<file path="config.mk">
export PLATFORM = asap7
export DESIGN_NAME = key_debounce
export DESIGN_NICKNAME = d
export VERILOG_FILES = /design/src/rtl/key_debounce_pkg.sv /design/src/rtl/sync_2ff.sv /design/src/rtl/key_debounce.sv
export SDC_FILE = /design/constraint.sdc
export NUM_CORES = 1
export LEC_CHECK = 0
export BUFFER_PORTS_ARGS = -buffer_cell BUFx2_ASAP7_75t_R
export CAP_MARGIN = 20
export CORE_ASPECT_RATIO = 1.75
export CORE_MARGIN = 0.5
export CORE_UTILIZATION = 60
export CORNER = TC
export CTS_CLUSTER_SIZE = 8
export DETAILED_ROUTE_END_ITERATION = 6
export MAX_ROUTING_LAYER = M5
export PLACE_DENSITY = 0.84
export SETUP_SLACK_MARGIN = 5.0
export SLEW_MARGIN = 15
export SYNTH_ARGS = -nofsm -noshare
export SYNTH_HDL_FRONTEND = slang
export SYNTH_SLANG_ARGS = --single-unit
</file>
<file path="constraint.sdc">
# times in ps, capacitances in fF
create_clock -name clk -period 910 [get_ports clk]
set_clock_uncertainty 15 [all_clocks]
set_input_delay 227.5 -clock clk [delete_from_list [all_inputs] [get_ports clk]]
set_output_delay 227.5 -clock clk [all_outputs]
set_load 2 [all_outputs]
</file>
<file path="src/rtl/key_debounce_pkg.sv">
// Shared types and helpers for the key debouncer: FSM state encoding and
// the counter-width calculation used to size the qualification counter.
package key_debounce_pkg;

  typedef enum logic [1:0] {
    IDLE         = 2'd0,
    PRESS_WAIT   = 2'd1,
    PRESSED      = 2'd2,
    RELEASE_WAIT = 2'd3
  } key_state_t;

  // Width able to hold every value up to max(a, b) - 1; never narrower than 1 bit.
  function automatic int cnt_width(input int a, input int b);
    int m;
    m = (a > b) ? a : b;
    return (m < 2) ? 1 : $clog2(m);
  endfunction

endpackage

</file>
<file path="src/rtl/sync_2ff.sv">
// Two-flop synchronizer for an asynchronous pad input; the reset value lets
// the chain come out of reset holding the pad's idle level.
module sync_2ff #(
  parameter logic RESET_VAL = 1'b0
) (
  input  logic clk,
  input  logic rst_n,
  input  logic d,
  output logic q
);

  logic meta_q;
  logic sync_q;

  always_ff @(posedge clk or negedge rst_n) begin
    if (!rst_n) begin
      meta_q <= RESET_VAL;
      sync_q <= RESET_VAL;
    end else begin
      meta_q <= d;
      sync_q <= meta_q;
    end
  end

  assign q = sync_q;

endmodule

</file>
<file path="src/rtl/key_debounce.sv">
// Key/switch debouncer: synchronizes the pad, then qualifies each press and
// release over DEBOUNCE_CYCLES stable cycles. Optional long-press pulse is
// enabled by defining KEY_LONG_PRESS_EN.
module key_debounce
  import key_debounce_pkg::*;
#(
  parameter int DEBOUNCE_CYCLES = 1_000_000,
  parameter int ACTIVE_LOW      = 1,
  parameter int LONG_CYCLES     = 50_000_000
) (
  input  logic clk,
  input  logic rst_n,
  input  logic key_in,
  output logic key_level,
  output logic busy,
  output logic long_press
);

  localparam int            CW           = cnt_width(DEBOUNCE_CYCLES, LONG_CYCLES);
  localparam logic [CW-1:0] DEB_LAST     = CW'(DEBOUNCE_CYCLES - 1);
  localparam logic          PAD_RELEASED = (ACTIVE_LOW != 0);
`ifdef KEY_LONG_PRESS_EN
  localparam logic [CW-1:0] LONG_LAST    = CW'(LONG_CYCLES - 1);
`endif

  logic          key_sync;
  logic          samp;
  key_state_t    state_q, state_d;
  logic [CW-1:0] cnt_q, cnt_d;
  logic          level_q, level_d;
  logic          busy_q, busy_d;
`ifdef KEY_LONG_PRESS_EN
  logic          long_q, long_d;
  logic          long_done_q, long_done_d;
`endif

  sync_2ff #(
    .RESET_VAL(PAD_RELEASED)
  ) u_sync (
    .clk  (clk),
    .rst_n(rst_n),
    .d    (key_in),
    .q    (key_sync)
  );

  // Normalize so that 1 always means pressed.
  assign samp = key_sync ^ PAD_RELEASED;

  always_ff @(posedge clk or negedge rst_n) begin
    if (!rst_n) begin
      state_q     <= IDLE;
      cnt_q       <= '0;
      level_q     <= 1'b0;
      busy_q      <= 1'b0;
`ifdef KEY_LONG_PRESS_EN
      long_q      <= 1'b0;
      long_done_q <= 1'b0;
`endif
    end else begin
      state_q     <= state_d;
      cnt_q       <= cnt_d;
      level_q     <= level_d;
      busy_q      <= busy_d;
`ifdef KEY_LONG_PRESS_EN
      long_q      <= long_d;
      long_done_q <= long_done_d;
`endif
    end
  end

  always_comb begin
    state_d = state_q;
    cnt_d   = cnt_q;
    level_d = level_q;
`ifdef KEY_LONG_PRESS_EN
    long_d      = 1'b0;
    long_done_d = long_done_q;
`endif
    case (state_q)
      IDLE: begin
        if (samp) begin
          state_d = PRESS_WAIT;
          cnt_d   = '0;
        end
      end
      PRESS_WAIT: begin
        if (!samp) begin
          state_d = IDLE;
          cnt_d   = '0;
        end else if (cnt_q == DEB_LAST) begin
          state_d = PRESSED;
          level_d = 1'b1;
          cnt_d   = '0;
        end else begin
          cnt_d = cnt_q + 1'b1;
        end
      end
      PRESSED: begin
        if (!samp) begin
          state_d = RELEASE_WAIT;
          cnt_d   = '0;
`ifdef KEY_LONG_PRESS_EN
          long_done_d = 1'b0;
`endif
        end
`ifdef KEY_LONG_PRESS_EN
        // Counter saturates at the terminal value; the done flag keeps it to one pulse.
        else if (cnt_q != LONG_LAST) begin
          cnt_d = cnt_q + 1'b1;
        end else if (!long_done_q) begin
          long_d      = 1'b1;
          long_done_d = 1'b1;
        end
`endif
      end
      RELEASE_WAIT: begin
        if (samp) begin
          state_d = PRESSED;
          cnt_d   = '0;
        end else if (cnt_q == DEB_LAST) begin
          state_d = IDLE;
          level_d = 1'b0;
          cnt_d   = '0;
        end else begin
          cnt_d = cnt_q + 1'b1;
        end
      end
      default: begin
        state_d = IDLE;
        cnt_d   = '0;
        level_d = 1'b0;
      end
    endcase
    busy_d = (state_d == PRESS_WAIT) || (state_d == RELEASE_WAIT);
  end

  assign key_level = level_q;
  assign busy      = busy_q;
`ifdef KEY_LONG_PRESS_EN
  assign long_press = long_q;
`else
  assign long_press = 1'b0;
`endif

endmodule

</file>
Word-level counts from Yosys, hierarchy flattened

Index checks and enable logic that the tools add are counted.
W data, S select, Z words.

Equality and inequality tests: 12
Add/subtract/negate cells: 1
Reductions and logical operators: 5
Mux-type cells: 18

Operator list:

| cell                    | count |
|---|---|
| $mux W26                | 5 |
| $pmux W26 S4            | 1 |
| $add A26 B1 Y26 const B | 1 |
| $eq A26 B20 Y1 const B  | 1 |
| $mux W2                 | 6 |
| $ne A2 B2 Y1 const B    | 4 |
| $pmux W2 S4             | 1 |
| $eq A2 B2 Y1 const B    | 3 |
| $reduce_and A5 Y1       | 1 |
| $eq A2 B1 Y1 const B    | 2 |
| $mux W1                 | 4 |
| $ne A2 B1 Y1 const B    | 2 |
| $logic_not A2 Y1        | 1 |
| $pmux W1 S2             | 1 |
| $reduce_and A2 Y1       | 1 |
| $reduce_bool A2 Y1      | 1 |
| $logic_or A1 B1 Y1      | 1 |

Word-level logic and storage cells: 42
Output and inout bits: 3
Input port bits: 3
Flip-flop bits (word level): 32

Depth between registers and ports, before layout

Gate-level depths: netlist of the first run.

Word-level depth: 6
Mapped depth: 8
Mapped depth without buffers: 5

Hierarchy

From an unflattened synthesis of the first run, not the netlist that was laid out.

Cell total of the unflattened synthesis: 189
Area, all modules: 26.550 um^2

Modules (own cells, without submodules):

| module       | area each (um^2) | times used | seq. area each (um^2) | cells an instance |
|---|---|---|---|---|
| key_debounce | 25.602           | 1          | 10.993                | 184 |
| sync_2ff     | 0.948            | 1          | 0.758                 | 5 |

Worst setup path before layout of the first run

OpenSTA, ideal clock, no wires.

Path kind: reg2reg
From: register cnt_q[0]
To: register cnt_q[19]
Path slack: 543.0 ps
Arrival: 323.7 ps
Clock period less this slack: 367.0 ps
Required time: 866.7 ps
Path buffers: 1
Setup time: 28.3 ps
Cell stages (with the launch flop): 7
Cells stage by stage: DFFASRHQNx1 -> OR5x1 -> OR5x1 -> BUFx3 -> OR4x1 -> OR5x1 -> OAI21x1

Longest elaborated chain between the ends: 4
Elaborated cells on any way between the ends: 6
Those cells by class: add/sub (1); eq/ne (1); mux (4)

RTL lines:

| item                                              | RTL line                                | source |
|---|---|---|
| start: declaration                                | key_debounce.sv:29                      | `logic [CW-1:0] cnt_q, cnt_d;` |
| start signal: assignment                          | key_debounce.sv:61                      | `cnt_q <= cnt_d;` |
| $add A26 B1 Y26 or $eq A26 B20 Y1 (tied branches) | --                                      |  |
| $mux W26 *                                        | key_debounce.sv:90, key_debounce.sv:120 |  |
| $mux W26, on equally long branches                | key_debounce.sv:117, key_debounce.sv:87 |  |
| $pmux W26 S4 *                                    | key_debounce.sv:79                      | `case (state_q)` |

Every way passes the cells marked *; elsewhere a longest branch is shown, timed or not.
A chain may end at the register's enable or synchronous reset.

==> results of run 1 <==
## worst max path at each step
| stage | from | depth (start not counted) | endpoint | slack [ps] |
|---|---|---|---|---|
| 2_1_floorplan | cnt_q[0] | 6 | cnt_q[19] | 543 |
| 3_3_place_gp | cnt_q[0] | 5 | cnt_q[19] | 491 |
| 3_5_place_dp | cnt_q[0] | 5 | cnt_q[19] | 487 |
| 4_1_cts | state_q[0] | 2 | busy | 456 |
| 5_1_grt | state_q[0] | 2 | busy | 447 |
| 6_report | state_q[0] | 2 | busy | 457 |
## sequential cells by signal (all words and copies together) (netlist names)
signal,count
cnt_q,26
state_q,2
key_level,1
u_sync.meta_q,1
u_sync.q,1
## worst register-to-register path, delay by kind of cell (launching register included)
family	cells	stage delay (ps)
flops	1	82
simple gates	4	302
compound gates	1	10
## Yosys cell counts (4+ instances only)
master,number,share of area
AND4x1,9,0.031
NOR3x1,6,0.032
NAND2x1,5,0.015
INVx1,25,0.036
AO21x1,8,0.023
OR5x1,7,0.027
AOI22x1,7,0.034
BUFx2,11,0.027
OR4x1,10,0.034
NOR2x1,14,0.041
OR3x1,21,0.061
AO31x2,4,0.031
AO32x1,4,0.016
DFFASRHQNx1,31,0.39
OAI21x1,4,0.016
AND3x1,4,0.012
OA21x2,4,0.014
AND2x2,7,0.020
## metrics by stage
stage / hold WS [ps] / area (um2) / total power, mW / setup WS [ps]
floorplan: 31.6 / 31.3 / 0.0353 / 543
global placement: 33.4 / 32.2 / 0.0365 / 491
detailed placement: 32.7 / 32.2 / 0.0366 / 487
CTS: 33.6 / 33.2 / 0.0700 / 456
global route: 33.8 / 33.2 / 0.0713 / 447
finish: 35.2 / 33.2 / 0.0697 / 457
## final cells by class
type / instances / area [um2] / share of cell area
well taps: 68 / 1.98 / 0.0597
repair buffers: 4 / 0.292 / 0.00878
multi-input cells: 137 / 15.7 / 0.473
flip-flops and latches: 31 / 11.8 / 0.354
inverters: 25 / 1.09 / 0.0329
clock buffers: 8 / 0.977 / 0.0294
tie cells: 32 / 1.40 / 0.0422
## kinds of logic after synthesis
logic type                Yosys count  synth area share
AOI/OAI and AO/OA                  45             0.211
other                               2           0.00292
xor gates and xnor gates            2            0.0112
and+or+nand+nor                    90             0.302
buffers and inverters              40            0.0808
DFF                                31             0.392
## layer usage
| layer | vias to the layer above | GRT usage | part of all wire |
|---|---|---|---|
| M6 | 0 | - | 0 |
| M7 | - | - | 0 |
| M2 | 1170 | 0.205 | 0.32 |
| M1 | 781 | - | - |
| M4 | 11 | 0.0132 | 0.064 |
| M5 | 0 | 0.0331 | 0.021 |
| M3 | 109 | 0.244 | 0.59 |
## placed cells by master, fill, tap and decap left out, types with 3 or more instances in the layout
cell         instances
NAND2x1              5
OR2x2                3
TIEHIx1             31
OR3x1               21
NOR3x1               6
INVx1               25
OA21x2               4
OAI21x1              4
NOR2x1              14
AO32x1               4
AO21x1               8
OR5x1                7
OR4x1               10
AND3x1               4
NAND3x1              3
BUFx10               3
AO31x2               4
DFFASRHQNx1         31
AND2x2               7
OA31x2               3
BUFx2                9
AOI22x1              7
AND4x1               9
## power groups by stage
stage / clock, mW / combinational [mW] / sequential (mW)
after floorplan: 0 / 0.00738 / 0.0279
after global placement: 0 / 0.00833 / 0.0282
after detailed placement: 0 / 0.00840 / 0.0282
after CTS: 0.0341 / 0.00844 / 0.0274
after global routing: 0.0347 / 0.00900 / 0.0276
final: 0.0337 / 0.00851 / 0.0275
==> qor.yml, run 1 <==
crit-reg2reg-launch: "cnt_q[0]"
ioPinCount: 6
place.port_buffers: 4
min_delay_src: "u_sync.meta_q"
first_iter_violations: 16
dp.cells: 297
m3_length_um: 316
ys_seq_area_frac: 0.392
drv_slew: 0
worst_r2r_path_depth: 5
powerDensity_mw_per_mm2: 2100
detail_route.wirelength_um: 534
comb_power_share: 0.122
post-dp-hpwl_um: 390
kind_of_start_point_of_the_critical_path: "flop"
postLayoutCoreUtil: 0.683
insertion_delay_ps: 52
detail_route.wl_per_cell_um: 1.75
via_per_instance_ratio: 6.79
critical_path.max_stage_delay_ps: 96
synth-warning-count: 1
drive_gt1_frac: 0.177
finalNonFillerCells: 305
grt_pass1_vias: 1935
synthToLayoutAreaGrowth_pct: 10.8
mappedNetlistArea_um2: 30.0
drt_pass1_iterations: 3
path_max_fanout: 11
holdBufCountCts: 0
detailroute.via_count: 2071
crit_buf_inv: 2
finalHoldViolCount: 0
run_status: "finished clean"
ctsResizeCount: 0
die_area_um2: 65.6
m4_wirelength_um: 34
globalplace.congestion: 0.558
power_frac_seq: 0.394
power.share.switching: 0.316
reg2reg_slack_ps: 482
synth.avg_cell_area_um2: 0.143
timing.slew.headroom: 0.517
rsz0062_at_grt: "false"
max_freq_ghz: 2.21
maxCapViolCount: 0
clk_pin_slew_ps: 32
placementRows: 34
die_h_um: 10.3
internal_power_mw: 0.0476
ys_async_sr_fraction: 1.00
postSynthRegisterBits: 31
clock_tree.root_cell: "BUFx2"
holdPathStages: 1
final_nets: 239
grt_overflow: 0
post-route-drc-count: 0
worst-endpoint-arrival_ps: 211
m2Wirelength_um: 171
fin_setup_tns_ps: 0
total_leakage_power_nw: 21.2
timing.critical_path.slowest_stage_cell: "DFFASRHQNx1"
min_period_over_period: 0.498
cts_max_path_buffers: 2
insertedDiodeCount: 0
cp_top_family: "flip-flops"
setup.worst_path.end_class: "primary output"
global_route.usage.total: 0.134
die_w_um: 6.34
cts_setup_buffers: 0
data_required_critical_path_ps: 668
cp_cell_sequence: "INVx1 > BUFx2"
fillerInstances: 259
hold-path-endpoint: "u_sync.q"
first_pass_grt_wire_length_um: 872
period_minus_slack_ps: 453
synthCells: 210
timing.hold.worst.class: "flop to flop"
clock_tree.htree_level_count: 2
timing.setup.critical_path_class: "flop to primary output"
grt_start_max_net_pins: 32
worst_reg2reg_path_endpoint: "cnt_q[19]"
worst_supply_voltage_drop_on_vdd_v: 0.00114
cts_made_buffers: 5
synth_flop_cell: "DFFASRHQNx1"
initial_utilization: 0.617
netSwitchingPower_mw: 0.0220
cts_tree: "done"
power.clock.fraction: 0.484
route.antenna.remaining_nets: 0
coreArea_um2: 48.6
finalSetupViolCount: 0
post_synth_num_cell_types: 36
worst_pin_slew_ps: 155
clock_sinks: 31
Note: power is estimated with default switching activity, not from simulation.
==> inputs of run 2 (changes only) <==
Clock period 910 ps to 440 ps, I/O delays scaled along.
==> qor.yml, run 2 (synthesis gave the netlist of run 1 again) <==
final_nets: 242
worst_slack_ps: 52.7
insertedDiodeCount: 0
worst_pin_slew_ps: 140
timing.setup.critical_path_class: "flop to flop"
detail_route.wl_per_cell_um: 1.76
largest_registers: "cnt_q x26, state_q x2"
cts_max_path_buffers: 2
clock_tree.root_cell: "BUFx2"
grt_overflow: 0
clock_tree.htree_level_count: 2
post-route-drc-count: 0
holdBufCountCts: 0
drive_gt1_frac: 0.188
detail_route.wirelength_um: 542
min_period_over_period: 0.880
run_status: "finished clean"
fillerInstances: 256
kind_of_start_point_of_the_critical_path: "flop"
coreArea_um2: 48.6
cts_setup_buffers: 0
largest-register: "cnt_q"
grt_pass1_vias: 1911
finalHoldViolCount: 0
die_h_um: 10.3
global_route.usage.total: 0.135
drt_pass1_iterations: 3
route.antenna.remaining_nets: 0
drv_slew: 0
internal_power_mw: 0.0875
initial_utilization: 0.617
timing.hold.worst.class: "flop to flop"
power.clock.fraction: 0.434
period_minus_slack_ps: 387
power_frac_seq: 0.433
power.share.switching: 0.336
dp_worst_setup_slack_ps: 62.7
fin_setup_tns_ps: 0
timing.slew.headroom: 0.561
via_per_instance_ratio: 6.64
post-dp-hpwl_um: 394
finalSetupViolCount: 0
first_pass_grt_wire_length_um: 885
netSwitchingPower_mw: 0.0443
worst_supply_voltage_drop_on_vdd_v: 0.00265
comb_power_share: 0.133
synthToLayoutAreaGrowth_pct: 11.0
place.port_buffers: 4
cts_tree: "done"
globalplace.congestion: 0.556
cts_made_buffers: 5
max_freq_ghz: 2.58
rsz0062_at_grt: "false"
total_leakage_power_nw: 21.4
first_iter_violations: 77
die_area_um2: 65.6
detailroute.via_count: 2046
insertion_delay_ps: 51
ioPinCount: 6
path_max_fanout: 17
grt_start_max_net_pins: 32
data_required_critical_path_ps: 471
clk_pin_slew_ps: 30
die_w_um: 6.34
largest_register_ffs: 26
maxCapViolCount: 0
worst-endpoint-arrival_ps: 418
layout_common_cells: "DFFASRHQNx1 (31), TIEHIx1 (31), INVx1 (25), OR3x1 (21), NOR2x1 (14)"
placementRows: 34
ctsResizeCount: 0
clock_sinks: 31
setup.worst_path.end_class: "flop"
powerDensity_mw_per_mm2: 3960
## run 2: changes by cell type in the layout (fill, tap and decap cells not counted)
cell    change
BUFx10      -3
BUFx3       +3
BUFx8       +2
BUFx2       +1
## run 2: cell type report
cell class,instances,area [um2],area share
inverters,25,1.09,0.0329
multi-input cells,137,15.7,0.472
clock buffers,8,0.787,0.0237
well taps,68,1.98,0.0596
repair buffers,7,0.554,0.0167
tie cells,32,1.40,0.0421
flip-flops and latches,31,11.8,0.353
## run 2: worst paths after layout
path / start / endpoint / slack [ps] / depth (start not counted)
worst min register to register: u_sync.meta_q / u_sync.q / 35 / 1
worst min-delay path: u_sync.meta_q / u_sync.q / 35 / 1
max in group asynchronous: rst_n / u_sync.q / 279 / 1
min in group asynchronous: rst_n / cnt_q[0] / 63 / 1
worst max register to register: cnt_q[16] / cnt_q[10] / 53 / 5
worst max-delay path: cnt_q[16] / cnt_q[10] / 53 / 5
## run 2: critical path, cell delays in order, from the launching register on
cell         delay [ps]
DFFASRHQNx1          89
OR4x1                60
OR5x1                51
OR4x2                76
AND2x2               44
AO222x2              43
## run 2: power by group through the flow
| stage | registers (mW) | logic (mW) | clock network (mW) |
|---|---|---|---|
| floorplan | 0.0576 | 0.0152 | 0 |
| global placement | 0.0587 | 0.0173 | 0 |
| detailed placement | 0.0588 | 0.0174 | 0 |
| CTS | 0.0571 | 0.0175 | 0.0574 |
| global route | 0.0574 | 0.0187 | 0.0593 |
| finish | 0.0571 | 0.0176 | 0.0572 |
## run 2: layer usage
layer / routed length [um] / global-route usage / share of wire / up-vias
M1: - / - / - / 786
M4: 41 / 0.0132 / 0.076 / 12
M2: 169 / 0.215 / 0.31 / 1129
M5: 9 / 0.0263 / 0.017 / 0
M6: 0 / - / 0 / 0
M3: 321 / 0.244 / 0.59 / 119
M7: 0 / - / 0 / -
## run 2: through the flow
stage | total power, mW | area, um2 | instances | hold WS, ps | util
6_report | 0.132 | 33.3 | 308 | 34.8 | 0.685
5_1_grt | 0.135 | 33.3 | 308 | 34.6 | 0.685
4_1_cts | 0.132 | 33.3 | 308 | 33.4 | 0.685
3_5_place_dp | 0.0762 | 32.5 | 300 | 34.6 | 0.669
3_3_place_gp | 0.0761 | 32.5 | 300 | 33.9 | 0.669
2_1_floorplan | 0.0729 | 31.3 | 240 | 31.6 | -
==> inputs of run 3 (changes only) <==
Settings changed: CORE_UTILIZATION 60 to 56, PLACE_DENSITY 0.84 to 0.83, TNS_END_PERCENT from default to 100.
Clock period 440 ps to 340 ps, I/O delays scaled along.
==> qor.yml, run 3 (synthesis gave the netlist of run 1 again) <==
post-route-cell-area_um2: 35.5
die_h_um: 10.7
data_required_critical_path_ps: 375
path_common_cell: "OR5x1"
grt_overflow: 0
drt_pass1_iterations: 3
detail_route.wl_per_cell_um: 1.67
via_per_instance_ratio: 6.46
post-dp-hpwl_um: 424
grt_start_max_net_pins: 32
detailroute.via_count: 2159
clock_sinks: 31
cts_max_path_buffers: 2
layout_common_cells: "DFFASRHQNx1 (31), TIEHIx1 (31), BUFx3 (26), INVx1 (25), OR3x1 (21)"
fin_setup_tns_ps: 0
kind_of_start_point_of_the_critical_path: "flop"
die_area_um2: 69.7
timing.setup.critical_path_class: "flop to flop"
total_leakage_power_nw: 26.4
first_pass_grt_wire_length_um: 938
period_minus_slack_ps: 323
cts_tree: "done"
holdBufCountCts: 0
ctsResizeCount: 0
die_w_um: 6.53
place.port_buffers: 4
final_nets: 266
worst_pin_slew_ps: 136
maxCapViolCount: 0
clock_tree.root_cell: "BUFx2"
detail_route.wirelength_um: 557
reg2reg_slack_ps: 17
largest-register: "cnt_q"
postPlaceCellArea_um2: 34.5
worst_supply_voltage_drop_on_vdd_v: 0.00307
drive_gt1_frac: 0.261
drv_slew: 0
clk_pin_slew_ps: 30
critical_path.max_stage_delay_ps: 67
finalHoldViolCount: 0
finalSetupViolCount: 0
rsz0062_at_grt: "false"
path_max_fanout: 11
coreArea_um2: 51.5
initial_utilization: 0.581
powerDensity_mw_per_mm2: 5010
globalplace.congestion: 0.571
clock_tree.htree_level_count: 2
worst-endpoint-arrival_ps: 358
timing.slew.headroom: 0.577
run_status: "finished clean"
largest_registers: "cnt_q x26, state_q x2"
global_route.usage.total: 0.142
post-route-drc-count: 0
first_iter_violations: 40
synthToLayoutAreaGrowth_pct: 18.5
ioPinCount: 6
grt_pass1_vias: 2093
largest_register_ffs: 26
timing.critical_path.slowest_stage_cell: "DFFASRHQNx1"
placementRows: 35
timing.hold.worst.class: "input port to flop"
insertion_delay_ps: 53
route.antenna.remaining_nets: 0
cp_cell_sequence: "OR5x1 > OR5x1 > BUFx6f > OR4x1 > XNOR2x1 > AO32x1"
cts_made_buffers: 5
max_freq_ghz: 3.09
insertedDiodeCount: 0
min_period_over_period: 0.951
setup.worst_path.end_class: "flop"
==> run 3: changes by cell type in the layout (fill, tap and decap cells not counted), sizes merged <==
cell,change
BUF,+23
INV,+1
==> run 3: final timing paths <==
kind / from / end / cells after the start
max: cnt_q[4] / cnt_q[14] / 6
min: key_in / u_sync.meta_q / 1
max reg2reg: cnt_q[4] / cnt_q[14] / 6
min reg2reg: u_sync.meta_q / u_sync.q / 1
max in group asynchronous: rst_n / u_sync.q / 1
min in group asynchronous: rst_n / cnt_q[4] / 1
==> run 3: critical path, delay by kind of cell (launching register included) <==
family / cells / cell delay [ps]
flip-flops: 1 / 67
XOR/XNOR: 1 / 22
AO/OA/AOI/OAI: 1 / 30
AND/OR/NAND/NOR: 3 / 156
buffers and inverters: 1 / 30
==> run 3: power by group <==
group / internal (mW) / total [mW] / switching, mW
combinational: 0.0123 / 0.0315 / 0.0192
sequential: 0.0676 / 0.0702 / 0.00255
clock: 0.0381 / 0.0763 / 0.0381
==> run 3: metrics by stage <==
step           setup slack (ps)  hold WS, ps  total power [mW]  cells   util
2_1_floorplan             -9.50         31.6            0.0943    240      -
3_3_place_gp               13.2         33.9             0.103    324  0.670
3_5_place_dp               8.24         34.2             0.104    324  0.670
4_1_cts                    5.07         13.1             0.178    332  0.686
5_1_grt                    8.65         10.2             0.182    334  0.689
6_report                   16.6         14.0             0.178    334  0.689
==> run 3: per-layer routing <==
metal	GRT usage	share of wire	vias to the layer above	wire length (um)
M1	-	-	835	-
M2	0.206	0.30	1212	169
M3	0.265	0.62	97	343
M4	0.0165	0.059	15	33
M5	0.0327	0.020	0	11
M6	-	0	0	0
M7	-	0	-	0
==> run 3: layout make-up <==
type,instances,area [um2]
clock buffers,7,0.744
clock inverters,1,0.0729
fillers,290,16.0
inverters,25,1.09
multi-input cells,137,15.7
flip-flops and latches,31,11.8
well taps,70,2.04
tie cells,32,1.40
repair buffers,31,2.71
==> run 3: repair_timing <==
action,CTS,global route
pin swaps,1,1
setup endpoints to repair,1,4
setup buffers,0,2
